This design was run with a modified .lib file in place of the original IHP SG13G2 PDK's. Gate delays, capacitances and power were changed (see the excerpt below), so these are not the results of the original IHP SG13G2. The PDK's .lef, .gds and wire RC files are unchanged.

**src/rtl/sdpram_stream_rd.sv**
```systemverilog
// Streams cmd_len words from a simple dual-port RAM read port onto a valid/ready output.
// Define SDPRAM_STREAM_RD_WRAP_EN to wrap addresses at DEPTH-1 instead of truncating the command.
`timescale 1ns/1ps

module sdpram_stream_rd #(
    parameter  int DEPTH  = 1000,
    parameter  int WIDTH  = 17,
    parameter  int RD_LAT = 1,
    localparam int AW     = $clog2(DEPTH)
) (
    input  logic             clk,
    input  logic             rst_n,
    input  logic             cmd_valid,
    output logic             cmd_ready,
    input  logic [AW-1:0]    cmd_base,
    input  logic [AW:0]      cmd_len,
    output logic [AW-1:0]    raddr,
    output logic             ren,
    input  logic [WIDTH-1:0] rdata,
    output logic             out_valid,
    input  logic             out_ready,
    output logic [WIDTH-1:0] out_data,
    output logic             out_last
);

    localparam int FD = RD_LAT + 2;
    localparam int PW = $clog2(FD);
    localparam int CW = $clog2(FD + 1);

    localparam logic [AW-1:0] LAST_ADDR = AW'(DEPTH - 1);
    localparam logic [CW-1:0] FD_L      = CW'(FD);
    localparam logic [PW-1:0] PTR_LAST  = PW'(FD - 1);

    if (RD_LAT < 1) begin : g_bad_lat
        $fatal(1, "sdpram_stream_rd: RD_LAT must be >= 1");
    end

    typedef enum logic [1:0] {IDLE, ISSUE, DRAIN} state_t;

    state_t              state;
    logic [AW-1:0]       addr;
    logic [AW:0]         remaining;
    logic [AW:0]         eff_len;
    logic [RD_LAT-1:0]   tag_v, tag_l;
    logic [RD_LAT-1:0]   tag_v_shift, tag_l_shift;
    logic                ren_q;
    logic [CW-1:0]       used;
    logic [CW-1:0]       fifo_cnt;
    logic [PW-1:0]       wr_ptr, rd_ptr;
    logic [WIDTH-1:0]    fifo_data [FD];
    logic [FD-1:0]       fifo_last;
    logic                accept, issue, issue_last, push, pop;

    always_comb begin
        eff_len = cmd_len;
`ifndef SDPRAM_STREAM_RD_WRAP_EN
        if ({1'b0, cmd_base} >= (AW+1)'(DEPTH))
            eff_len = '0;
        else if (cmd_len > (AW+1)'(DEPTH) - {1'b0, cmd_base})
            eff_len = (AW+1)'(DEPTH) - {1'b0, cmd_base};
`endif
    end

    // used counts words issued but not yet popped (in flight + buffered),
    // so a free credit guarantees a FIFO slot for every outstanding read.
    assign ren        = rst_n && (used < FD_L);
    assign issue      = ren && (state == ISSUE);
    assign issue_last = issue && (remaining == (AW+1)'(1));
    assign accept     = cmd_valid && cmd_ready;
    // ren_q marks a fresh arrival: a tag parked in the last stage is pushed once only.
    assign push       = tag_v[RD_LAT-1] && ren_q;
    assign out_valid  = (fifo_cnt != '0);
    assign pop        = out_valid && out_ready;
    assign out_data   = out_valid ? fifo_data[rd_ptr] : '0;
    assign out_last   = out_valid && fifo_last[rd_ptr];
    assign raddr      = addr;

    if (RD_LAT > 1) begin : g_shift
        assign tag_v_shift = {tag_v[RD_LAT-2:0], issue};
        assign tag_l_shift = {tag_l[RD_LAT-2:0], issue_last};
    end else begin : g_shift1
        assign tag_v_shift = issue;
        assign tag_l_shift = issue_last;
    end

    always_ff @(posedge clk or negedge rst_n) begin
        if (!rst_n) begin
            state     <= IDLE;
            cmd_ready <= 1'b1;
            addr      <= '0;
            remaining <= '0;
        end else begin
            case (state)
                IDLE: begin
                    if (accept && eff_len != '0) begin
                        addr      <= cmd_base;
                        remaining <= eff_len;
                        state     <= ISSUE;
                        cmd_ready <= 1'b0;
                    end
                end
                ISSUE: begin
                    if (issue) begin
                        addr      <= (addr == LAST_ADDR) ? '0 : addr + AW'(1);
                        remaining <= remaining - (AW+1)'(1);
                        if (remaining == (AW+1)'(1))
                            state <= DRAIN;
                    end
                end
                DRAIN: begin
                    if (pop && out_last) begin
                        state     <= IDLE;
                        cmd_ready <= 1'b1;
                    end
                end
                default: begin
                    state     <= IDLE;
                    cmd_ready <= 1'b1;
                end
            endcase
        end
    end

    always_ff @(posedge clk or negedge rst_n) begin
        if (!rst_n) begin
            tag_v    <= '0;
            tag_l    <= '0;
            ren_q    <= 1'b0;
            used     <= '0;
            fifo_cnt <= '0;
            wr_ptr   <= '0;
            rd_ptr   <= '0;
        end else begin
            ren_q <= ren;
            if (ren) begin
                tag_v <= tag_v_shift;
                tag_l <= tag_l_shift;
            end
            if (push)
                wr_ptr <= (wr_ptr == PTR_LAST) ? '0 : wr_ptr + PW'(1);
            if (pop)
                rd_ptr <= (rd_ptr == PTR_LAST) ? '0 : rd_ptr + PW'(1);
            case ({push, pop})
                2'b10:   fifo_cnt <= fifo_cnt + CW'(1);
                2'b01:   fifo_cnt <= fifo_cnt - CW'(1);
                default: ;
            endcase
            case ({issue, pop})
                2'b10:   used <= used + CW'(1);
                2'b01:   used <= used - CW'(1);
                default: ;
            endcase
        end
    end

    always_ff @(posedge clk) begin
        if (push) begin
            fifo_data[wr_ptr] <= rdata;
            fifo_last[wr_ptr] <= tag_l[RD_LAT-1];
        end
    end

endmodule
```
**config.mk**
```make
export PLATFORM = ihp-sg13g2
export DESIGN_NAME = sdpram_stream_rd
export DESIGN_NICKNAME = d
export VERILOG_FILES = /design/src/rtl/sdpram_stream_rd.sv
export SDC_FILE = /design/constraint.sdc
export NUM_CORES = 1
export LEC_CHECK = 0
export BUFFER_PORTS_ARGS = -buffer_cell sg13g2_buf_2
export CORE_MARGIN = 24
export CORE_UTILIZATION = 50
export DETAILED_ROUTE_END_ITERATION = 7
export LIB_FILES = /design/modified/sg13g2_stdcell_typ_1p20V_25C.lib
export PLACE_DENSITY = 0.86
export RECOVER_POWER = 100
export SYNTH_ARGS = -nofsm -noshare
export SYNTH_HDL_FRONTEND = slang
export SYNTH_SLANG_ARGS = --single-unit
```
**constraint.sdc**
```tcl
create_clock -name clk -period 2.4 [get_ports clk]
set_input_delay 0.24 -clock clk [delete_from_list [all_inputs] [get_ports clk]]
set_output_delay 0.24 -clock clk [all_outputs]
set_load 0.01 [all_outputs]
```
**ihp-sg13g2_excerpts/config.mk**
```make
# Some lines of ihp-sg13g2/config.mk
# A value set with ?= is a default, which the design's own settings replace.
export DONT_USE_CELLS += \
sg13g2_lgcp_1 \
sg13g2_sighold \
sg13g2_slgcp_1 \
sg13g2_dfrbp_2
export MIN_ROUTING_LAYER    ?= Metal2
export MAX_ROUTING_LAYER    ?= Metal5
```
**ihp-sg13g2_excerpts/tech.lef**
```lef
# Some lines of ihp-sg13g2/lef/sg13g2_tech.lef
LAYER Metal1
  TYPE ROUTING ;
  DIRECTION HORIZONTAL ;
  PITCH 0.42 ;
  WIDTH 0.16 ;
END Metal1
LAYER Metal2
  TYPE ROUTING ;
  DIRECTION VERTICAL ;
  PITCH 0.48 ;
  WIDTH 0.20 ;
END Metal2
LAYER Metal3
  TYPE ROUTING ;
  DIRECTION HORIZONTAL ;
  PITCH 0.42 ;
  WIDTH 0.20 ;
END Metal3
LAYER Metal4
  TYPE ROUTING ;
  DIRECTION VERTICAL ;
  PITCH 0.48 ;
  WIDTH 0.20 ;
END Metal4
LAYER Metal5
  TYPE ROUTING ;
  DIRECTION HORIZONTAL ;
  PITCH 0.42 ;
  WIDTH 0.20 ;
END Metal5
# Some lines of ihp-sg13g2/lef/sg13g2_stdcell.lef
SITE CoreSite
  CLASS CORE ;
  SIZE 0.48 BY 3.78 ;
END CoreSite
```
**ihp-sg13g2_excerpts/setRC.tcl**
```tcl
# Some lines of ihp-sg13g2/setRC.tcl
# Resistance in kohm and capacitance in pF, per um of wire. Final timing uses extracted values instead.
set_layer_rc -layer Metal2 -resistance 2.53519E-03 -capacitance 1.69121E-04
set_layer_rc -layer Metal3 -resistance 1.54329E-03 -capacitance 1.82832E-04
set_layer_rc -layer Metal4 -resistance 6.31424E-04 -capacitance 1.66454E-04
set_layer_rc -layer Metal5 -resistance 6.84051E-04 -capacitance 8.57431E-05
set_wire_rc -signal -resistance 2.07259E-03 -capacitance 1.73072E-04
set_wire_rc -clock -resistance 2.48603E-03 -capacitance 1.44812E-04
```
**ihp-sg13g2_excerpts/modified/cells.lib**
```liberty
/* modified .lib: these are not the original PDK's values */
/* Excerpt of the modified library that the flow read. It holds, for a selection of cell families,
   the type with the most instances after synthesis of run 1. Some cells of the worst setup path
   after layout of run 1 are included. Some of that path's arcs have their delay table, with only
   the index points near the path's slews and loads. Of an arc's conditions, only those that set its
   delay on the path are kept. The other tables are samples, cut to their first index points. Other
   cells, attributes and tables are omitted. */
/* /design/modified/sg13g2_stdcell_typ_1p20V_25C.lib (modified) */
library (sg13g2_stdcell_typ_1p20V_25C) {
  delay_model : table_lookup;
  capacitive_load_unit (1,pf);
  leakage_power_unit : "1pW";
  time_unit : "1ns";
  voltage_unit : "1V";
  nom_voltage : 1.2;
  power_lut_template (POWER_7x7ds1) {
    variable_1 : input_transition_time;
    variable_2 : total_output_net_capacitance;
  }
  lu_table_template (TIMING_DELAY_7x7ds1) {
    variable_1 : input_net_transition;
    variable_2 : total_output_net_capacitance;
  }
  power_lut_template (passive_POWER_7x1ds1) {
    variable_1 : input_transition_time;
  }
  cell (sg13g2_a21oi_1) {
    area : 9.072;
    cell_leakage_power : 146.531;
    pin (Y) {
      direction : "output";
      function : "!((A1*A2)+B1)";
      timing () {
        related_pin : "A2";
        timing_sense : negative_unate;
        timing_type : combinational;
        cell_fall (TIMING_DELAY_7x7ds1) {
          index_1 ("0.0186, 0.0966");
          index_2 ("0.001, 0.0234");
          values ( \
            "0.0450382, 0.14239", \
            "0.074701, 0.18085" \
          );
        }
      }
      timing () {
        related_pin : "B1";
        timing_sense : negative_unate;
        timing_type : combinational;
        when : "(A1 * !A2)";
        cell_rise (TIMING_DELAY_7x7ds1) {
          index_1 ("0.0186, 0.0966");
          index_2 ("0.001, 0.0234");
          values ( \
            "0.0455794, 0.183218", \
            "0.0736184, 0.219513" \
          );
        }
      }
      internal_power () {
        related_pin : "B1";
        rise_power (POWER_7x7ds1) {
          index_1 ("0.0186, 0.0966");
          index_2 ("0.001, 0.0234");
          values ( \
            "0.00328512, 0.00394057", \
            "0.00319805, 0.00357601" \
          );
        }
      }
    }
    pin (A1) {
      direction : "input";
      capacitance : 0.00286322;
    }
    pin (A2) {
      direction : "input";
      capacitance : 0.00289702;
    }
    pin (B1) {
      direction : "input";
      capacitance : 0.00273438;
    }
  }
  cell (sg13g2_and2_1) {
    area : 9.072;
    cell_leakage_power : 152.747;
    pin (X) {
      direction : "output";
      function : "(A*B)";
      timing () {
        related_pin : "A";
        timing_sense : positive_unate;
        timing_type : combinational;
        cell_rise (TIMING_DELAY_7x7ds1) {
          index_1 ("0.0186, 0.0966, 0.174");
          index_2 ("0.001, 0.0234, 0.039");
          values ( \
            "0.106739, 0.217482, 0.287844", \
            "0.158564, 0.270874, 0.341114", \
            "0.192574, 0.306214, 0.376817" \
          );
        }
      }
    }
    pin (A) {
      direction : "input";
      capacitance : 0.00188149;
    }
    pin (B) {
      direction : "input";
      capacitance : 0.00187673;
    }
  }
  cell (sg13g2_buf_1) {
    area : 7.2576;
    cell_leakage_power : 145.618;
    pin (X) {
      direction : "output";
      function : "A";
      timing () {
        related_pin : "A";
        timing_sense : positive_unate;
        timing_type : combinational;
        cell_fall (TIMING_DELAY_7x7ds1) {
          index_1 ("0.0186, 0.0966");
          index_2 ("0.001, 0.0234");
          values ( \
            "0.0890601, 0.182336", \
            "0.144463, 0.24021" \
          );
        }
      }
    }
    pin (A) {
      direction : "input";
      capacitance : 0.00181071;
    }
  }
  cell (sg13g2_buf_2) {
    area : 9.072;
    pin (X) {
      direction : "output";
      function : "A";
      timing () {
        related_pin : "A";
        timing_sense : positive_unate;
        timing_type : combinational;
        cell_rise (TIMING_DELAY_7x7ds1) {
          index_1 ("0.0186, 0.0966, 0.174, 0.3294");
          index_2 ("0.001, 0.0468");
          values ( \
            "0.0947554, 0.213281", \
            "0.158029, 0.278382", \
            "0.198969, 0.321825", \
            "0.258218, 0.388222" \
          );
        }
      }
    }
    pin (A) {
      direction : "input";
      capacitance : 0.00209541;
    }
  }
  cell (sg13g2_dfrbpq_1) {
    area : 48.9888;
    cell_leakage_power : 597.304;
    pin (Q) {
      direction : "output";
      function : "IQ";
      timing () {
        related_pin : "CLK";
        timing_sense : non_unate;
        timing_type : rising_edge;
        cell_rise (TIMING_DELAY_7x7ds1) {
          index_1 ("0.0186, 0.0966");
          index_2 ("0.0234, 0.039");
          values ( \
            "0.372214, 0.444985", \
            "0.436299, 0.509265" \
          );
        }
      }
    }
    pin (CLK) {
      direction : "input";
      capacitance : 0.00301895;
      internal_power () {
        rise_power (passive_POWER_7x1ds1) {
          index_1 ("0.0186, 0.0966, 0.174");
          values ( \
            "0.0154655, 0.0149247, 0.0149617" \
          );
        }
      }
    }
    pin (D) {
      direction : "input";
      capacitance : 0.00154739;
    }
    pin (RESET_B) {
      direction : "input";
      capacitance : 0.00554446;
    }
    ff (IQ,IQN) {
      clear : "RESET_B'";
      clocked_on : "CLK";
      next_state : "D";
    }
  }
  cell (sg13g2_inv_1) {
    area : 5.4432;
    cell_leakage_power : 100.175;
    pin (Y) {
      direction : "output";
      function : "!(A)";
      timing () {
        related_pin : "A";
        timing_sense : negative_unate;
        timing_type : combinational;
        cell_rise (TIMING_DELAY_7x7ds1) {
          index_1 ("0.0186, 0.0966");
          index_2 ("0.001, 0.0234");
          values ( \
            "0.0351656, 0.145174", \
            "0.0681151, 0.217818" \
          );
        }
      }
    }
    pin (A) {
      direction : "input";
      capacitance : 0.0026954;
    }
  }
  cell (sg13g2_mux2_1) {
    area : 18.144;
    cell_leakage_power : 349.801;
    pin (X) {
      direction : "output";
      function : "(!S*A0)+(S*A1)";
      timing () {
        related_pin : "A0";
        timing_sense : positive_unate;
        timing_type : combinational;
        cell_rise (TIMING_DELAY_7x7ds1) {
          index_1 ("0.0186, 0.0966, 0.174");
          index_2 ("0.001, 0.0234");
          values ( \
            "0.099536, 0.188509", \
            "0.144279, 0.233672", \
            "0.174726, 0.265244" \
          );
        }
      }
      internal_power () {
        related_pin : "S";
        rise_power (POWER_7x7ds1) {
          index_1 ("0.0186, 0.0966");
          index_2 ("0.001, 0.0234");
          values ( \
            "0.00835063, 0.00870078", \
            "0.0082666, 0.00859899" \
          );
        }
      }
    }
    pin (A0) {
      direction : "input";
      capacitance : 0.0025303;
    }
    pin (A1) {
      direction : "input";
      capacitance : 0.002625;
    }
    pin (S) {
      direction : "input";
      capacitance : 0.00459578;
    }
  }
  cell (sg13g2_nand2_1) {
    area : 7.2576;
    cell_leakage_power : 157.616;
    pin (Y) {
      direction : "output";
      function : "!(A*B)";
    }
    pin (A) {
      direction : "input";
      capacitance : 0.00213559;
    }
    pin (B) {
      direction : "input";
      capacitance : 0.00220381;
    }
  }
  cell (sg13g2_nand2b_1) {
    area : 9.072;
    pin (Y) {
      direction : "output";
      function : "!(!A_N*B)";
      timing () {
        related_pin : "A_N";
        timing_sense : positive_unate;
        timing_type : combinational;
        cell_rise (TIMING_DELAY_7x7ds1) {
          index_1 ("0.0186, 0.0966, 0.174");
          index_2 ("0.001, 0.0234, 0.039");
          values ( \
            "0.0552153, 0.124617, 0.170749", \
            "0.0905676, 0.160574, 0.206905", \
            "0.112864, 0.18351, 0.229768" \
          );
        }
      }
    }
    pin (A_N) {
      direction : "input";
      capacitance : 0.00165921;
    }
    pin (B) {
      direction : "input";
      capacitance : 0.00223877;
    }
  }
  cell (sg13g2_nor2_1) {
    area : 7.2576;
    cell_leakage_power : 91.2159;
    pin (Y) {
      direction : "output";
      function : "!(A+B)";
      timing () {
        related_pin : "B";
        timing_sense : negative_unate;
        timing_type : combinational;
        cell_fall (TIMING_DELAY_7x7ds1) {
          index_1 ("0.0186, 0.0966, 0.174");
          index_2 ("0.001, 0.0234, 0.039");
          values ( \
            "0.0217193, 0.0730032, 0.107129", \
            "0.0427645, 0.118583, 0.155619", \
            "0.0539982, 0.152615, 0.196206" \
          );
        }
      }
    }
    pin (A) {
      direction : "input";
      capacitance : 0.00261498;
    }
    pin (B) {
      direction : "input";
      capacitance : 0.00251039;
    }
  }
  cell (sg13g2_o21ai_1) {
    area : 9.072;
    cell_leakage_power : 186.161;
    pin (Y) {
      direction : "output";
      function : "!((A1+A2)*B1)";
      timing () {
        related_pin : "A1";
        timing_sense : negative_unate;
        timing_type : combinational;
        cell_rise (TIMING_DELAY_7x7ds1) {
          index_1 ("0.0186, 0.0966");
          index_2 ("0.001, 0.0234, 0.039");
          values ( \
            "0.0962518, 0.322023, 0.476617", \
            "0.137302, 0.368686, 0.523688" \
          );
        }
      }
    }
    pin (A1) {
      direction : "input";
      capacitance : 0.00246123;
    }
    pin (A2) {
      direction : "input";
      capacitance : 0.00243864;
    }
    pin (B1) {
      direction : "input";
      capacitance : 0.00234303;
    }
  }
  cell (sg13g2_or2_1) {
    area : 9.072;
    cell_leakage_power : 109.15;
    pin (X) {
      direction : "output";
      function : "(A+B)";
      timing () {
        related_pin : "A";
        timing_sense : positive_unate;
        timing_type : combinational;
        cell_rise (TIMING_DELAY_7x7ds1) {
          index_1 ("0.0186, 0.0966, 0.174");
          index_2 ("0.001, 0.0234, 0.039");
          values ( \
            "0.0569304, 0.123564, 0.167432", \
            "0.0944657, 0.161628, 0.205549", \
            "0.118672, 0.186713, 0.230592" \
          );
        }
      }
    }
    pin (A) {
      direction : "input";
      capacitance : 0.00202437;
    }
    pin (B) {
      direction : "input";
      capacitance : 0.00188364;
    }
  }
  cell (sg13g2_tiehi) {
    area : 7.2576;
    cell_leakage_power : 57.4854;
    pin (L_HI) {
      direction : "output";
      function : "1";
    }
  }
  cell (sg13g2_xnor2_1) {
    area : 14.5152;
    cell_leakage_power : 266.831;
    pin (Y) {
      direction : "output";
      function : "!(A^B)";
      timing () {
        related_pin : "A";
        timing_sense : non_unate;
        timing_type : combinational;
        cell_rise (TIMING_DELAY_7x7ds1) {
          index_1 ("0.0186, 0.0966, 0.174");
          index_2 ("0.001, 0.0234");
          values ( \
            "0.0745227, 0.255389", \
            "0.112255, 0.299459", \
            "0.135695, 0.337523" \
          );
        }
      }
    }
    pin (A) {
      direction : "input";
      capacitance : 0.0062964;
    }
    pin (B) {
      direction : "input";
      capacitance : 0.00569891;
    }
  }
}
```
# results with the modified .lib
# [Yosys cells after proc, flatten, opt, wreduce, memory -nomap -nowiden]
# Memories as Yosys holds them, arrays and structs flattened.
# Cells that the tools add are included.
[word_totals] reg_bits=38 memories=1 mem_bits_rw=51 out_inout_bits=31
[memory_table] memory="fifo_data" words=3 width=17 read_ports=1 rd_ports_with_merged_regs=0 wr=1 line="50" source="logic [WIDTH-1:0] fifo_data [FD];"
[classes] add_sub_neg=9 n_bitwise=1 n_mux=29 eq_ne=14 n_reduce_logical=19 n_lt_le_gt_ge=6
[op_table] operator="two-way mux 11 bit" count=4
[op_table] operator="two-way mux 10 bit" count=3
[op_table] operator="one-hot mux 11 bit (2 select lines)" count=1
[op_table] operator="one-hot mux 10 bit (2 select lines)" count=1
[op_table] operator="two-way mux 17 bit" count=1
[op_table] operator="two-way mux 2 bit" count=6
[op_table] operator="equality test 11 x 1 -> 1 bit, second input constant" count=1
[op_table] operator="greater-than comparator 11 bit" count=1
[op_table] operator="nonzero test 11 bit" count=1
[op_table] operator="subtractor 10 x 10 -> 11 bit, first input constant" count=1
[op_table] operator="subtractor 11 x 1 -> 11 bit, second input constant" count=1
[op_table] operator="adder 10 x 1 -> 10 bit, second input constant" count=1
[op_table] operator="equality test 10 bit, second input constant" count=1
[op_table] operator="equality test 2 bit, second input constant" count=5
[op_table] operator=">= comparator 10 bit, second input constant" count=1
[op_table] operator="logical AND 1 bit" count=10
[op_table] operator="adder 2 x 1 -> 2 bit, second input constant" count=4
[op_table] operator="one-hot mux 2 bit (2 select lines)" count=2
[op_table] operator="nonzero test 2 bit" count=4
[op_table] operator="equality test 2 x 1 -> 1 bit, second input constant" count=3
[op_table] operator="< comparator 2 x 3 -> 1 bit, second input constant" count=2
[op_table] operator="two-way mux 1 bit" count=6
[op_table] operator="inequality test 2 bit, second input constant" count=3
[op_table] operator="one-hot mux 2 bit (3 select lines)" count=1
[op_table] operator="12 further kinds" count=14

# [Depth between registers and ports, before layout]
# Gate-level depths: netlist of run 1.
[logic_depth] depth_word=8 depth_mapped=14 ltp_nobuf=9

# [Worst setup path after synthesis of run 1]
# Ideal clock, no wire load.
[synth_path] kind="input to register" start="in cmd_base[4]" end="reg remaining[6]" stages=14 n_path_buf=5 setup_time_ps=220 slack_ps=-61 arrival_time_ps=2240 cell_sequence="buf_16 > or4_1 > buf_8 > and3_1 > buf_4 > xor2_1 > a221oi_1 > nand2_1 > o21ai_1 > buf_4 > buf_16 > mux2_1 > a22oi_1 > o21ai_1"
[synth_between] elab_chain_cells=8
[synth_rtl] element="start, declared" line="15" source="input logic [AW-1:0] cmd_base,"
[synth_rtl] element="subtractor 10 x 10 -> 11 bit" line="59, 60"
[synth_rtl] element="greater-than comparator 11 bit" line="59" source="else if (cmd_len > (AW+1)'(DEPTH) - {1'b0, cmd_base})"
[synth_rtl] element="two-way mux 11 bit" line="59"
[synth_rtl] element="two-way mux 11 bit *" line="57" source="if ({1'b0, cmd_base} >= (AW+1)'(DEPTH))"
[synth_rtl] element="nonzero test 11 bit" line="95" source="if (accept && eff_len != '0) begin"
[synth_rtl] element="logical AND 1 bit" line="95"
[synth_rtl] element="inequality test 2 bit (no line)"
[synth_rtl] element="AND reduction 3 bit (no line)"
[synth_rtl] element="end signal, assigned" line="97" source="remaining <= eff_len;"
[synth_rtl] element="end signal, assigned" line="105" source="remaining <= remaining - (AW+1)'(1);"
[synth_rtl] element="end, declared" line="42" source="logic [AW:0] remaining;"
# Every way passes the cells marked *; elsewhere a longest branch is shown, timed or not. The select of a mux whose other input is x is not followed.
# A chain may end at the register's enable or synchronous reset.

# [Final worst setup path of run 1]
[layout_path] start="reg rd_ptr[0]" end="out out_data[4]"
[layout_between] elab_chain_cells=2
[layout_rtl] element="start, declared" line="49" source="logic [PW-1:0] wr_ptr, rd_ptr;"
[layout_rtl] element="start signal, assigned" line="142" source="rd_ptr <= (rd_ptr == PTR_LAST) ? '0 : rd_ptr + PW'(1);"
[layout_rtl] element="memory read (3 x 17 bit)"
[layout_rtl] element="two-way mux 17 bit" line="74" source="assign out_data = out_valid ? fifo_data[rd_ptr] : '0;"
[layout_rtl] element="end, declared" line="22" source="output logic [WIDTH-1:0] out_data,"
# No other way between the ends.

# [The excerpt's cells in the synthesized netlist of run 1]
[synth_cell_usage] lib_cell="dfrbpq_1" count=89 total_area_um2=4360.0
[synth_cell_usage] lib_cell="mux2_1" count=64 total_area_um2=1161.2
[synth_cell_usage] lib_cell="a21oi_1" count=61 total_area_um2=553.4
[synth_cell_usage] lib_cell="o21ai_1" count=44 total_area_um2=399.2
[synth_cell_usage] lib_cell="nand2_1" count=43 total_area_um2=312.1
[synth_cell_usage] lib_cell="nor2_1" count=41 total_area_um2=297.6
[synth_cell_usage] lib_cell="buf_1" count=34 total_area_um2=246.8
[synth_cell_usage] lib_cell="nand2b_1" count=27 total_area_um2=244.9
[synth_cell_usage] lib_cell="inv_1" count=17 total_area_um2=92.5
[synth_cell_usage] lib_cell="xnor2_1" count=8 total_area_um2=116.1
[synth_cell_usage] lib_cell="and2_1" count=8 total_area_um2=72.6
[synth_cell_usage] lib_cell="or2_1" count=4 total_area_um2=36.3
[synth_cell_usage] lib_cell="buf_2" count=2 total_area_um2=18.1
[synth_cell_usage] lib_cell="tiehi" count=1 total_area_um2=7.3
[synth_cell_usage] lib_cell="other types (22)" count=129 total_area_um2=1739.6
[synth_cell_usage] lib_cell="all cells" count=572 total_area_um2=9657.6

# [Worst setup path after layout of run 1, arc by arc]
# With extracted wires. A load is pins plus wire; the timer also models wire resistance, so a delay can differ from the table's value at that load.
[layout_launch] kind="register to output" launch_clk_at_ns=0.4860
[layout_arcs] lib_cell="dfrbpq_1" pins="CLK to Q" edge_in_out="rise to rise" input_wire_delay_ns=0.0000 input_transition_ns=0.0534 fanout=8 load_pF=0.0360 cell_delay_ns=0.4591 out_arrival_ns=0.9451
[layout_arcs] lib_cell="buf_2" pins="A to X" edge_in_out="rise to rise" input_wire_delay_ns=0.0003 input_transition_ns=0.2536 fanout=7 load_pF=0.0270 cell_delay_ns=0.3008 out_arrival_ns=1.2461
[layout_arcs] lib_cell="buf_2" pins="A to X" edge_in_out="rise to rise" input_wire_delay_ns=0.0008 input_transition_ns=0.1188 fanout=8 load_pF=0.0280 cell_delay_ns=0.2409 out_arrival_ns=1.4878
[layout_arcs] lib_cell="nand2b_1" pins="A_N to Y" edge_in_out="rise to rise" input_wire_delay_ns=0.0002 input_transition_ns=0.1155 fanout=1 load_pF=0.0050 cell_delay_ns=0.1084 out_arrival_ns=1.5963
[layout_arcs] lib_cell="a21oi_1" pins="A2 to Y" edge_in_out="rise to fall" input_wire_delay_ns=0.0000 input_transition_ns=0.0422 fanout=1 load_pF=0.0047 cell_delay_ns=0.0705 out_arrival_ns=1.6668
[layout_arcs] lib_cell="a21oi_1" pins="B1 to Y" edge_in_out="fall to rise" input_wire_delay_ns=0.0000 input_transition_ns=0.0616 fanout=1 load_pF=0.0038 cell_delay_ns=0.0787 out_arrival_ns=1.7456
[layout_arcs] lib_cell="nor2_1" pins="B to Y" edge_in_out="rise to fall" input_wire_delay_ns=0.0000 input_transition_ns=0.0656 fanout=1 load_pF=0.0040 cell_delay_ns=0.0432 out_arrival_ns=1.7888
[layout_arcs] lib_cell="buf_1" pins="A to X" edge_in_out="fall to fall" input_wire_delay_ns=0.0000 input_transition_ns=0.0739 fanout=1 load_pF=0.0124 cell_delay_ns=0.1764 out_arrival_ns=1.9652
[layout_capture] arrival_time_ns=1.9654 required_time_ns=2.1600 slack_ns=0.1946

# results with the modified .lib
==> results of run 1 <==
through the flow:
step	TNS [ps]	worst slack [ps]	hold slack [ps]	instance area, µm²	total power, mW
2_1_floorplan	-129	-28.4	403	10000	5.31
3_3_place_gp	0	45.8	449	10400	5.63
3_5_place_dp	-368	-68.4	452	10400	5.72
4_1_cts	0	64.8	38.6	11200	7.27
5_1_grt	0	21.2	20.7	11200	7.53
6_report	0	195	65.2	11200	7.24
worst max-delay path by stage:
| stage | end | from | slack [ps] | depth (start not counted) |
|---|---|---|---|---|
| after floorplan | remaining[6]$_DFFE_PN0P_ | cmd_base[4] | -30 | 14 |
| after global placement | remaining[9]$_DFFE_PN0P_ | cmd_base[2] | 50 | 11 |
| after detailed placement | raddr[8]$_DFFE_PN0P_ | cmd_base[6] | -70 | 10 |
| after CTS | out_data[1] | rd_ptr[0]$_DFFE_PN0P_ | 60 | 7 |
| after global routing | out_data[3] | rd_ptr[0]$_DFFE_PN0P_ | 20 | 7 |
| final | out_data[4] | rd_ptr[0]$_DFFE_PN0P_ | 190 | 7 |
synth_stat cells (all sizes together), types with 3 or more instances:
cell,instances,area [µm²]
xor2,4,58.1
or4,3,43.5
nand3,13,118
nand2b,27,245
or2,5,47.2
nor4,7,76.2
xnor2,8,116
nor2b,15,143
nor3,20,196
inv,17,92.5
a22oi,12,130
dfrbpq,89,4360
a21o,12,152
o21ai,44,399
mux2,65,1180
nor2,41,298
and2,8,72.6
buf,56,778
and3,6,76.2
a221oi,6,87.1
nand3b,3,38.1
nand2,43,312
a21oi,61,553
sequential cells by signal, indices dropped and copies added (netlist names), 2 cells and up:
name,cells
fifo_data,51
remaining,11
raddr,10
fifo_last,3
fifo_cnt,2
rd_ptr,2
state,2
used,2
wr_ptr,2
worst max-delay path: cells and delay by family, from the launching register on:
| kind | cells | cell delay [ps] |
|---|---|---|
| buffers and inverters | 3 | 720 |
| and+or+nand+nor | 2 | 150 |
| DFF | 1 | 460 |
| AOI/OAI and AO/OA | 2 | 150 |
power by group through the flow:
| stage | Sequential [mW] | Clock (mW) | Combinational, mW |
|---|---|---|---|
| final | 4.15 | 1.53 | 1.56 |
| after global routing | 4.20 | 1.60 | 1.73 |
| after CTS | 4.15 | 1.55 | 1.57 |
| after detailed placement | 4.19 | 0 | 1.53 |
| after global placement | 4.16 | 0 | 1.47 |
| after floorplan | 4.11 | 0 | 1.21 |
logic make-up after synthesis:
logic type             count (synthesis)
AND/OR/NAND/NOR                      197
AO/OA/AOI/OAI                        135
flip-flops                            89
buffers and inverters                 73
multiplexers                          65
XOR/XNOR                              12
other                                  1
metal layers:
metal / share of wire, % / GRT usage [%] / vias up / wire length, µm
Metal5: 0.010 / 0 / - / 2
Metal4: 4.4 / 0.156 / 2 / 843
Metal2: 54 / 20.2 / 2138 / 10400
Metal1: - / - / 2298 / -
Metal3: 42 / 10.7 / 162 / 8030
final cells by class:
class                           count  area [µm²]  share of cell area [%]
Multi-Input combinational cell    409        4420                    39.5
Sequential cell                    89        4360                    39.0
Inverter                           17        92.5                   0.827
Timing Repair Buffer              134        1070                    9.60
Tie cell                           54         392                    3.50
Clock buffer                       24         851                    7.61
timing repair:
action	in CTS	in global routing
resized for setup	0	5
endpoints found under the setup margin	0	12
hold endpoints to repair	0	0
==> impl_summary.txt, run 1 <==
----------------------------------------------------
[Cells and area]
  Utilization after layout ... 59.3%
  Final cell count without fillers ... 727
  Count of filler cells inserted in the layout ... 951
  Commonest non-fill, non-tap cell in the layout ... sg13g2_dfrbpq_1
  Count of inserted antenna diode cells ... 0
  Proportion of layout cells with a drive suffix above 1 ... 10.9%
  Net count reported at finish ... 764
  Relative area change from synthesis to final layout ... 15.9%
  Highest-count cells in the layout ignoring fill and taps ... 89 x sg13g2_dfrbpq_1, 86 x sg13g2_buf_1, 64 x sg13g2_mux2_1

[Power and ir drop]
  Share of power burned in combinational logic ... 21.5%
  Part of the total power dissipated in sequential elements ... 57.3%
  Max IR drop VDD ... 7.93 mV
  Power density over cell area ... 647 mW/mm²
  Switching part of the total power ... 20.4%
  Int Pwr ... 5.77 mW
  Power dissipated by switching net loads ... 1.47 mW
  Power share of the clock group ... 21.1%
  Static Leakage ... 598 nW

[Routing]
  Count of nets left with antenna violations after detail routing ... 0
  Detail-routed net length per standard cell ... 26.5 µm
  Number of DRC markers after the initial detailed-route iteration ... 294
  Detailed-route vias per instance ... 6.33
  Overall routed net length ... 19300 µm
  DRC violation count after routing ... 0
  Number of optimization iterations in the first detailed-route pass ... 4
  Total via count after detailed routing ... 4600

[Synthesis]
  Number of distinct library cells after synthesis ... 36
  Basic-gate share of the synthesized area counting and, or, nand and nor cells ... 18.0%
  Cell area after synthesis ... 0.00966 mm²
  Flip-flop and latch count after synthesis ... 89
  Flip-flop cell with the highest count after synthesis ... sg13g2_dfrbpq_1
  Compound-cell area share of the yosys netlist ... 13.7%
  Combinational family with the most area after synthesis ... simple AND/OR/NAND/NOR gates
  Multiplexer fraction of the synthesized cell area ... 12.2%
  Parity-gate share of the synthesized area counting xor and xnor cells ... 1.80%
  Number of warnings issued by yosys ... 1
  Sequential fraction of the synthesis area ... 45.1%
  Average instance area after synthesis ... 16.9 µm²
  Post-synthesis instance total ... 572

[Floorplan]
  FP Rows ... 36
  Height of the die ... 187 µm
  Die Footprint ... 0.0350 mm²
  Initial Utilization ... 51.2%
  Number of tap cells added at floorplan ... 0
  Horiz. Die Dim ... 187 µm
  Core region area ... 0.0189 mm²
  I/O pin count ... 73

[Clock tree]
  CTS HTree Levels ... 4
  Post-CTS repair timing setup buffer count ... 0
  Bufs on Longest Clock Path ... 2
  TritonCTS Sinks ... 89
  Worst skew pair latency ... 490 ps
  Hold-fix buffers at CTS ... 0
  Post-CTS clock slew at the launch and capture registers of the worst setup and hold paths ... 50 ps
  Number of buffers added by the clock tree synthesis step ... 17
  Cell chosen for the clock root ... sg13g2_buf_8
  TritonCTS clock tree ... built

[GRT]
  Largest net degree at the start of global routing ... 17
  Vias in the first global route ... 4535
  Number of antenna violations at the first check in global routing ... 0
  Wire length of the first global-routing pass ... 30100 µm
  Remaining Overflow, GRT ... 0
  GRT Util Overall ... 7.48%

[STA]
  Number of hold violations in the final report ... 0
  Actual transition at the worst max-transition pin ... 429 ps
  Slew Viols, Final ... 0
  Part of the cycle the worst path needs ... 91.9%
  Setup violators final ... 0
  Setup clock skew after layout ... 8.26 ps
  Setup repair after global routing missed its margin ... no
  Pins over their fanout limit ... 1
  Slew Limit Headroom ... 82.9%
  Highest clock rate ... 0.453 GHz
  Minimum clock period ... 2210 ps

[Place]
  GP Congestion ... 0.517
  HPWL Detailed ... 14800 µm
  Quantity of I/O buffers inserted on ports ... 72
  Number of placed cells counting well taps ... 703

[Status]
  Result of the run ... finished, violations left
  Violated checks ... fanout limit

[Critical path]
  Endpoint of the worst-slack reg-to-reg timing path ... raddr[8]$_DFFE_PN0P_
  Critical path capture point type ... output port
  Crit-path max cell delay ... 460 ps
  R2R Setup Slk ... 280 ps
  Arrival time of data at the critical path endpoint ... 1970 ps
  Required time reported for the critical path endpoint ... 2160 ps
  Maximum fanout along the worst path ... 8
  Start of the worst register-to-register path ... state[1]$_DFFE_PN0P_
  Setup crit start kind ... flop
  Type of the setup path with the least slack ... reg -> out
  Critical-path cell list ... buf_2, buf_2, nand2b_1, a21oi_1, a21oi_1, nor2_1, buf_1
  Max stage delay cell, worst path ... sg13g2_dfrbpq_1
  R2R depth ... 7

[Min path]
  Min-Delay Startpoint ... rdata[6]
  Classification of the worst-slack hold path ... in -> reg
  Hold depth ... 2
  Hold worst-path end ... fifo_data[2][6]$_DFFE_PP_

[Flow run]
  Count of maximum capacitance violations ... 0

----------------------------------------------------
(Power assumes the default switching activity.)
==> run 2: changes to the inputs <==
Settings changed: SETUP_SLACK_MARGIN set to 0.2.
# results with the modified .lib
==> run 2 against run 1 <==
  * The flow still finishes with violations (fanout limit)
  * Design area is 0.31% higher
  * Non-clock buffer count is 3 lower
  * Worst hold slack hardly changed
  * Fmax is 3.1% higher
  * Die area stayed put
  * Largest cell class unchanged
  * Worst setup slack better by 67 ps
  * Total power is 0.62% higher
==> impl_summary.txt, run 2 (synthesis gave the netlist of run 1 again) <==
----------------------------------------------------
[Cells and area]
  Fin area ... 0.0112 mm² (about the same)
  Area of the multi-input gates ... 0.00442 mm² (about the same)
  Max FFs per register ... 51 (unchanged)
  Largest reg by FF count ... fifo_data (unchanged)
  Proportion of layout cells with a drive suffix above 1 ... 12.4% (was 10.9%)
  Sequential cell area ... 0.00436 mm² (unchanged)
  Highest-count cells in the layout ignoring fill and taps ... 89 x sg13g2_dfrbpq_1, 73 x sg13g2_buf_1, 64 x sg13g2_mux2_1 (was 89 x sg13g2_dfrbpq_1, 86 x sg13g2_buf_1, 64 x sg13g2_mux2_1)
  Count of inserted antenna diode cells ... 0 (unchanged)
  Net count reported at finish ... 761 (was 764)
  Relative area change from synthesis to final layout ... 16.2% (was 15.9%)
  Count of filler cells inserted in the layout ... 968 (was 951)
  Commonest non-fill, non-tap cell in the layout ... sg13g2_dfrbpq_1 (unchanged)

[Critical path]
  Start of the worst register-to-register path ... state[1]$_DFFE_PN0P_ (unchanged)
  Arrival time of data at the critical path endpoint ... 1900 ps (was 1970 ps)
  Critical path capture point type ... output port (unchanged)
  Maximum fanout along the worst path ... 8 (unchanged)
  R2R depth ... 8 (was 7)
  Required time reported for the critical path endpoint ... 2160 ps (about the same)
  Setup crit start kind ... flop (unchanged)
  R2R Setup Slk ... 270 ps (was 280 ps)
  Endpoint of the worst-slack reg-to-reg timing path ... raddr[6]$_DFFE_PN0P_ (was raddr[8]$_DFFE_PN0P_)
  Type of the setup path with the least slack ... reg -> out (unchanged)

[Routing]
  Number of optimization iterations in the first detailed-route pass ... 4 (unchanged)
  Total via count after detailed routing ... 4572 (was 4600)
  Detail-routed net length per standard cell ... 27.0 µm (was 26.5 µm)
  Metal3 wirelength from detailed routing ... 8290 µm (was 8030 µm)
  Count of nets left with antenna violations after detail routing ... 0 (unchanged)
  Wire length the detailed router placed on Metal2 ... 10700 µm (was 10400 µm)
  Number of DRC markers after the initial detailed-route iteration ... 312 (was 294)
  Metal4 WL ... 593 µm (was 843 µm)
  DRC violation count after routing ... 0 (unchanged)
  Detailed-route vias per instance ... 6.31 (was 6.33)
  Overall routed net length ... 19600 µm (was 19300 µm)

[Floorplan]
  Die Footprint ... 0.0350 mm² (unchanged)
  Number of tap cells added at floorplan ... 0 (unchanged)
  Initial Utilization ... 51.2% (unchanged)
  Core region area ... 0.0189 mm² (unchanged)
  FP Rows ... 36 (unchanged)
  Horiz. Die Dim ... 187 µm (unchanged)
  Height of the die ... 187 µm (unchanged)
  I/O pin count ... 73 (unchanged)

[STA]
  Pins over their fanout limit ... 1 (unchanged)
  Minimum clock period ... 2140 ps (was 2210 ps)
  Setup violators final ... 0 (unchanged)
  Final critical-path setup slack ... 261 ps (was 195 ps)
  Slew Limit Headroom ... 81.7% (was 82.9%)
  Actual transition at the worst max-transition pin ... 459 ps (was 429 ps)
  Hold_ws ... 64.7 ps (was 65.2 ps)
  Part of the cycle the worst path needs ... 89.1% (was 91.9%)
  Highest clock rate ... 0.468 GHz (was 0.453 GHz)
  Setup clock skew after layout ... 12.0 ps (was 8.26 ps)
  Setup repair after global routing missed its margin ... no (unchanged)
  Number of hold violations in the final report ... 0 (unchanged)
  Slew Viols, Final ... 0 (unchanged)

[Place]
  HPWL Detailed ... 14500 µm (was 14800 µm)
  GP Congestion ... 0.532 (was 0.517)
  Quantity of I/O buffers inserted on ports ... 72 (unchanged)
  Worst-case setup slack after placement ... -45.1 ps (was -68.4 ps)
  Total placed instance area ... 0.0103 mm² (was 0.0104 mm²)

[GRT]
  Remaining Overflow, GRT ... 0 (unchanged)
  Vias in the first global route ... 4629 (was 4535)
  GR Layer Usage Metal3 ... 11.1% (was 10.7%)
  Most utilized layer in the global route result ... Metal2 (unchanged)
  Largest net degree at the start of global routing ... 17 (unchanged)
  Number of antenna violations at the first check in global routing ... 0 (unchanged)
  Metal4 Resource Use GR ... 0.0261% (was 0.156%)
  Fraction of Metal2 tracks used by global routing ... 20.7% (was 20.2%)
  GRT Util Overall ... 7.69% (was 7.48%)
  Wire length of the first global-routing pass ... 30900 µm (was 30100 µm)

[Power and ir drop]
  Power density over cell area ... 649 mW/mm² (was 647 mW/mm²)
  Static Leakage ... 592 nW (was 598 nW)
  Max IR drop VDD ... 5.96 mV (was 7.93 mV)

[Flow run]
  Count of maximum capacitance violations ... 0 (unchanged)

[Clock tree]
  CTS HTree Levels ... 4 (unchanged)
  TritonCTS Sinks ... 89 (unchanged)
  TritonCTS clock tree ... built (unchanged)
  Bufs on Longest Clock Path ... 2 (unchanged)
  Number of buffers added by the clock tree synthesis step ... 17 (unchanged)
  Hold-fix buffers at CTS ... 0 (unchanged)
  Cell chosen for the clock root ... sg13g2_buf_8 (unchanged)
  Post-CTS clock slew at the launch and capture registers of the worst setup and hold paths ... 50 ps (about the same)
  Worst skew pair latency ... 490 ps (about the same)

[Status]
  Result of the run ... finished, violations left (unchanged)
  Violated checks ... fanout limit (unchanged)

[Min path]
  Hold depth ... 2 (unchanged)
  Min-Delay Startpoint ... rdata[0] (was rdata[6])
  Hold worst-path end ... fifo_data[2][0]$_DFFE_PP_ (was fifo_data[2][6]$_DFFE_PP_)
  Classification of the worst-slack hold path ... in -> reg (unchanged)

----------------------------------------------------
## run 2: cell types whose count changed in the layout (fill, tap and decap cells not counted)
cell / before / now
sg13g2_buf_4: 7 / 8
sg13g2_buf_1: 86 / 73
sg13g2_nor2_2: 0 / 1
sg13g2_buf_2: 47 / 54
sg13g2_nor2_1: 41 / 40
sg13g2_buf_8: 2 / 4
## run 2: worst max path at each step
stage	start	slack (ps)	end	cells after the start
4_1_cts	rd_ptr[1]$_DFFE_PN0P_	210	out_data[14]	6
3_5_place_dp	cmd_base[5]	-50	remaining[9]$_DFFE_PN0P_	11
5_1_grt	state[1]$_DFFE_PN0P_	110	remaining[10]$_DFFE_PN0P_	8
2_1_floorplan	cmd_base[4]	-30	remaining[6]$_DFFE_PN0P_	14
6_report	rd_ptr[0]$_DFFE_PN0P_	260	out_data[11]	7
3_3_place_gp	cmd_base[5]	20	remaining[9]$_DFFE_PN0P_	11
## run 2: per-stage QoR
| stage | TNS, ps | cells | power, mW | util, % |
|---|---|---|---|---|
| after floorplan | -129 | 625 | 5.31 | - |
| after global placement | 0 | 699 | 5.62 | 54.8 |
| after detailed placement | -45.1 | 699 | 5.72 | 54.8 |
| after CTS | 0 | 723 | 7.30 | 59.6 |
| after global routing | 0 | 724 | 7.59 | 59.5 |
| final | 0 | 724 | 7.29 | 59.5 |
## run 2: where the power goes
group | total (mW) | internal, mW | switching [mW]
Combinational | 1.61 | 0.821 | 0.786
Sequential | 4.16 | 3.90 | 0.256
Clock | 1.53 | 1.08 | 0.444
## run 2: cell type report
type / count / area share, %
repair buffers: 131 / 9.84
inverters: 17 / 0.824
tie cells: 54 / 3.49
multi-input cells: 409 / 39.4
flip-flops and latches: 89 / 38.8
clock buffers: 24 / 7.58
## run 2: per-layer routing
| metal | share of wire [%] | vias up |
|---|---|---|
| Metal3 | 42 | 122 |
| Metal1 | - | 2291 |
| Metal2 | 55 | 2159 |
| Metal5 | 0 | - |
| Metal4 | 3.0 | 0 |
## run 2: critical path, cell delays in order, from the launching register on
cell             delay [ps]
sg13g2_dfrbpq_1         410
sg13g2_buf_8            220
sg13g2_buf_2            200
sg13g2_nand2_1          100
sg13g2_a21oi_1          120
sg13g2_a21oi_1           80
sg13g2_nor2_1            90
sg13g2_buf_2            180
## run 2: timing repair
action | 4_1_cts | 5_1_grt
gates cloned | 0 | 0
setup endpoints to repair | 14 | 20
gates resized for setup | 10 | 9
setup buffers | 0 | 1
==> run 3: changes to the inputs <==
Settings changed: GPL_TIMING_DRIVEN set to 0.
# results with the modified .lib
==> run 3 against run 2 <==
  * The flow finishes with violations (fanout limit, setup timing)
  * Fmax decreased by 11%
  * Count of clock-buffer cells in the layout unchanged
  * Design area increased by 14%
  * Final cell count increased by 7.7%
  * Clock power about the same
  * Highest routed layer is now Metal5
==> impl_summary.txt, run 3 (synthesis gave the netlist of run 1 again) <==
----------------------------------------------------
[Clock tree]
  Cell chosen for the clock root ... sg13g2_buf_8 (unchanged)
  Bufs on Longest Clock Path ... 2 (unchanged)
  Post-CTS clock slew at the launch and capture registers of the worst setup and hold paths ... 50 ps (about the same)
  TritonCTS Sinks ... 89 (unchanged)
  Worst skew pair latency ... 490 ps (about the same)
  TritonCTS clock tree ... built (unchanged)
  CTS HTree Levels ... 4 (unchanged)
  Hold-fix buffers at CTS ... 0 (unchanged)
  Number of buffers added by the clock tree synthesis step ... 17 (unchanged)

[Cells and area]
  Proportion of layout cells with a drive suffix above 1 ... 18.3% (was 12.4%)
  Sequential cell area ... 0.00436 mm² (about the same)
  Final cell count without fillers ... 780 (was 724)
  Largest reg by FF count ... fifo_data (unchanged)
  Count of filler cells inserted in the layout ... 804 (was 968)
  Count of inserted antenna diode cells ... 0 (unchanged)
  Max FFs per register ... 51 (unchanged)
  Net count reported at finish ... 817 (was 761)
  Relative area change from synthesis to final layout ... 32.0% (was 16.2%)
  Highest-count cells in the layout ignoring fill and taps ... 89 x sg13g2_buf_1, 87 x sg13g2_dfrbpq_1, 64 x sg13g2_mux2_1 (was 89 x sg13g2_dfrbpq_1, 73 x sg13g2_buf_1, 64 x sg13g2_mux2_1)
  Area of the multi-input gates ... 0.00447 mm² (was 0.00442 mm²)
  Commonest non-fill, non-tap cell in the layout ... sg13g2_buf_1 (was sg13g2_dfrbpq_1)

[Routing]
  Number of DRC markers after the initial detailed-route iteration ... 340 (was 312)
  Total via count after detailed routing ... 5219 (was 4572)
  Detailed-route vias per instance ... 6.69 (was 6.31)
  Number of optimization iterations in the first detailed-route pass ... 5 (was 4)
  Overall routed net length ... 24900 µm (was 19600 µm)
  Detail-routed net length per standard cell ... 31.9 µm (was 27.0 µm)
  DRC violation count after routing ... 0 (unchanged)
  Count of nets left with antenna violations after detail routing ... 0 (unchanged)

[Floorplan]
  FP Rows ... 36 (unchanged)
  Height of the die ... 187 µm (unchanged)
  Core region area ... 0.0189 mm² (unchanged)
  Initial Utilization ... 51.2% (unchanged)
  Die Footprint ... 0.0350 mm² (unchanged)
  I/O pin count ... 73 (unchanged)
  Horiz. Die Dim ... 187 µm (unchanged)
  Number of tap cells added at floorplan ... 0 (unchanged)

[STA]
  Actual transition at the worst max-transition pin ... 432 ps (was 459 ps)
  Final critical-path setup slack ... -16.1 ps (was 261 ps)
  Setup violators final ... 2 (was 0)
  Part of the cycle the worst path needs ... 101% (was 89.1%)
  Slew Limit Headroom ... 82.8% (was 81.7%)
  Pins over their fanout limit ... 1 (unchanged)
  Number of hold violations in the final report ... 0 (unchanged)
  Summed negative setup slack over all endpoints ... -21.9 ps (was 0 ps)
  Minimum clock period ... 2420 ps (was 2140 ps)
  Setup repair after global routing missed its margin ... yes (was no)
  Slew Viols, Final ... 0 (unchanged)
  Setup clock skew after layout ... 8.07 ps (was 12.0 ps)
  Hold_ws ... 62.9 ps (was 64.7 ps)
  Highest clock rate ... 0.414 GHz (was 0.468 GHz)

[Critical path]
  Number of buffer and inverter instances along the worst setup path ... 7 (was 3)
  Setup crit start kind ... input pin (was flop)
  Maximum fanout along the worst path ... 3 (was 8)
  Logic depth of the worst path, buffers included ... 16 (was 7)
  Endpoint of the worst-slack reg-to-reg timing path ... fifo_data[0][16]$_DFFE_PP_ (was raddr[6]$_DFFE_PN0P_)
  Crit-path max cell delay ... 260 ps (was 410 ps)
  Cell with the most instances on the worst path ... sg13g2_buf_1
  Critical path capture point type ... flop (was output port)
  Max stage delay cell, worst path ... sg13g2_and3_2 (was sg13g2_dfrbpq_1)
  Required time reported for the critical path endpoint ... 2690 ps (was 2160 ps)
  Type of the setup path with the least slack ... in -> reg (was reg -> out)
  Arrival time of data at the critical path endpoint ... 2710 ps (was 1900 ps)
  Top Family by Delay on Critical Path ... buffers and inverters (unchanged)
  R2R depth ... 8 (unchanged)
  Critical-path cell list ... buf_16, or4_1, buf_8, and3_1, buf_8, xor2_1, a221oi_1, buf_1, buf_1, buf_1, buf_1, and3_2, nor3_2, o21ai_1, a22oi_1, nand2_1 (was buf_8, buf_2, nand2_1, a21oi_1, a21oi_1, nor2_1, buf_2)
  R2R Setup Slk ... 20 ps (was 270 ps)
  Start of the worst register-to-register path ... tag_v$_DFFE_PN0P_ (was state[1]$_DFFE_PN0P_)

[Place]
  Quantity of I/O buffers inserted on ports ... 59 (was 72)
  GP Congestion ... 0.500 (was 0.532)
  Number of placed cells counting well taps ... 717 (was 699)
  HPWL Detailed ... 16100 µm (was 14500 µm)

[Min path]
  Min-Delay Startpoint ... cmd_base[9] (was rdata[0])
  Hold worst-path end ... raddr[9]$_DFFE_PN0P_ (was fifo_data[2][0]$_DFFE_PP_)
  Classification of the worst-slack hold path ... in -> reg (unchanged)
  Hold depth ... 3 (was 2)

[Flow run]
  Count of maximum capacitance violations ... 0 (unchanged)

[GRT]
  Largest net degree at the start of global routing ... 17 (unchanged)
  Wire length of the first global-routing pass ... 36200 µm (was 30900 µm)
  GRT Util Overall ... 9.25% (was 7.69%)
  Number of antenna violations at the first check in global routing ... 0 (unchanged)
  Vias in the first global route ... 4990 (was 4629)
  Remaining Overflow, GRT ... 0 (unchanged)

[Status]
  Violated checks ... fanout limit, setup timing (was fanout limit)
  Result of the run ... finished, violations left (unchanged)

[Power and ir drop]
  Power density over cell area ... 623 mW/mm² (was 649 mW/mm²)
  Power, Total ... 7.95 mW (was 7.29 mW)
  Max IR drop VDD ... 6.51 mV (was 5.96 mV)
  Static Leakage ... 566 nW (was 592 nW)

----------------------------------------------------
run 3: cell count changes in the layout (fill, tap and decap cells not counted), moves of 7 or more:
cell | previous run | this run
sg13g2_buf_2 | 54 | 44
sg13g2_buf_8 | 4 | 39
sg13g2_buf_1 | 73 | 89
sg13g2_buf_16 | 16 | 29
sg13g2_a21oi_1 | 61 | 54
sg13g2_a21oi_2 | 0 | 7
run 3: layout make-up:
class	instances	area share [%]
inverters	17	0.740
tie cells	54	3.07
plain buffers	56	7.69
repair buffers	131	12.5
clock buffers	24	6.68
flip-flops and latches	89	34.2
multi-input cells	409	35.1
run 3: worst register-to-register path: stages, from the launching register on:
cell and delay, ps:
sg13g2_dfrbpq_1 330, sg13g2_nand2_1 60, sg13g2_buf_1 250, sg13g2_nor3_1 130
sg13g2_buf_1 290, sg13g2_buf_8 260, sg13g2_buf_1 310, sg13g2_buf_8 280
sg13g2_mux2_1 250
run 3: metrics by stage:
step / util [%] / worst slack, ps / instance area (µm²)
finish: 67.5 / -16.1 / 12700
global route: 67.5 / -168 / 12700
CTS: 65.6 / 116 / 12400
detailed placement: 57.3 / -1060 / 10800
global placement: 56.0 / -262 / 10600
floorplan: - / -28.4 / 10000
run 3: worst max path at each step:
stage,start,end
floorplan,cmd_base[4],remaining[6]$_DFFE_PN0P_
global placement,rst_n,raddr[4]$_DFFE_PN0P_
detailed placement,rst_n,raddr[6]$_DFFE_PN0P_
CTS,cmd_base[0],remaining[0]$_DFFE_PN0P_
global route,cmd_base[0],remaining[0]$_DFFE_PN0P_
finish,cmd_base[0],remaining[0]$_DFFE_PN0P_
run 3: timing repair:
item | in CTS | in global routing
pin swaps | 8 | 21
endpoints found under the setup margin | 70 | 61
gates resized for setup | 93 | 45
setup buffers | 25 | 14
run 3: routing by layer:
metal	part of all wire [%]	GRT usage [%]	vias to the layer above	wire length [µm]
Metal1	-	-	2410	-
Metal2	53	25.5	2491	13200
Metal3	39	12.6	316	9710
Metal4	7.9	0.443	2	1960
Metal5	0.068	0	-	17
run 3: where the power goes:
| part | switching [mW] | internal, mW |
|---|---|---|
| combinational | 1.02 | 1.22 |
| sequential | 0.256 | 3.90 |
| clock | 0.471 | 1.08 |
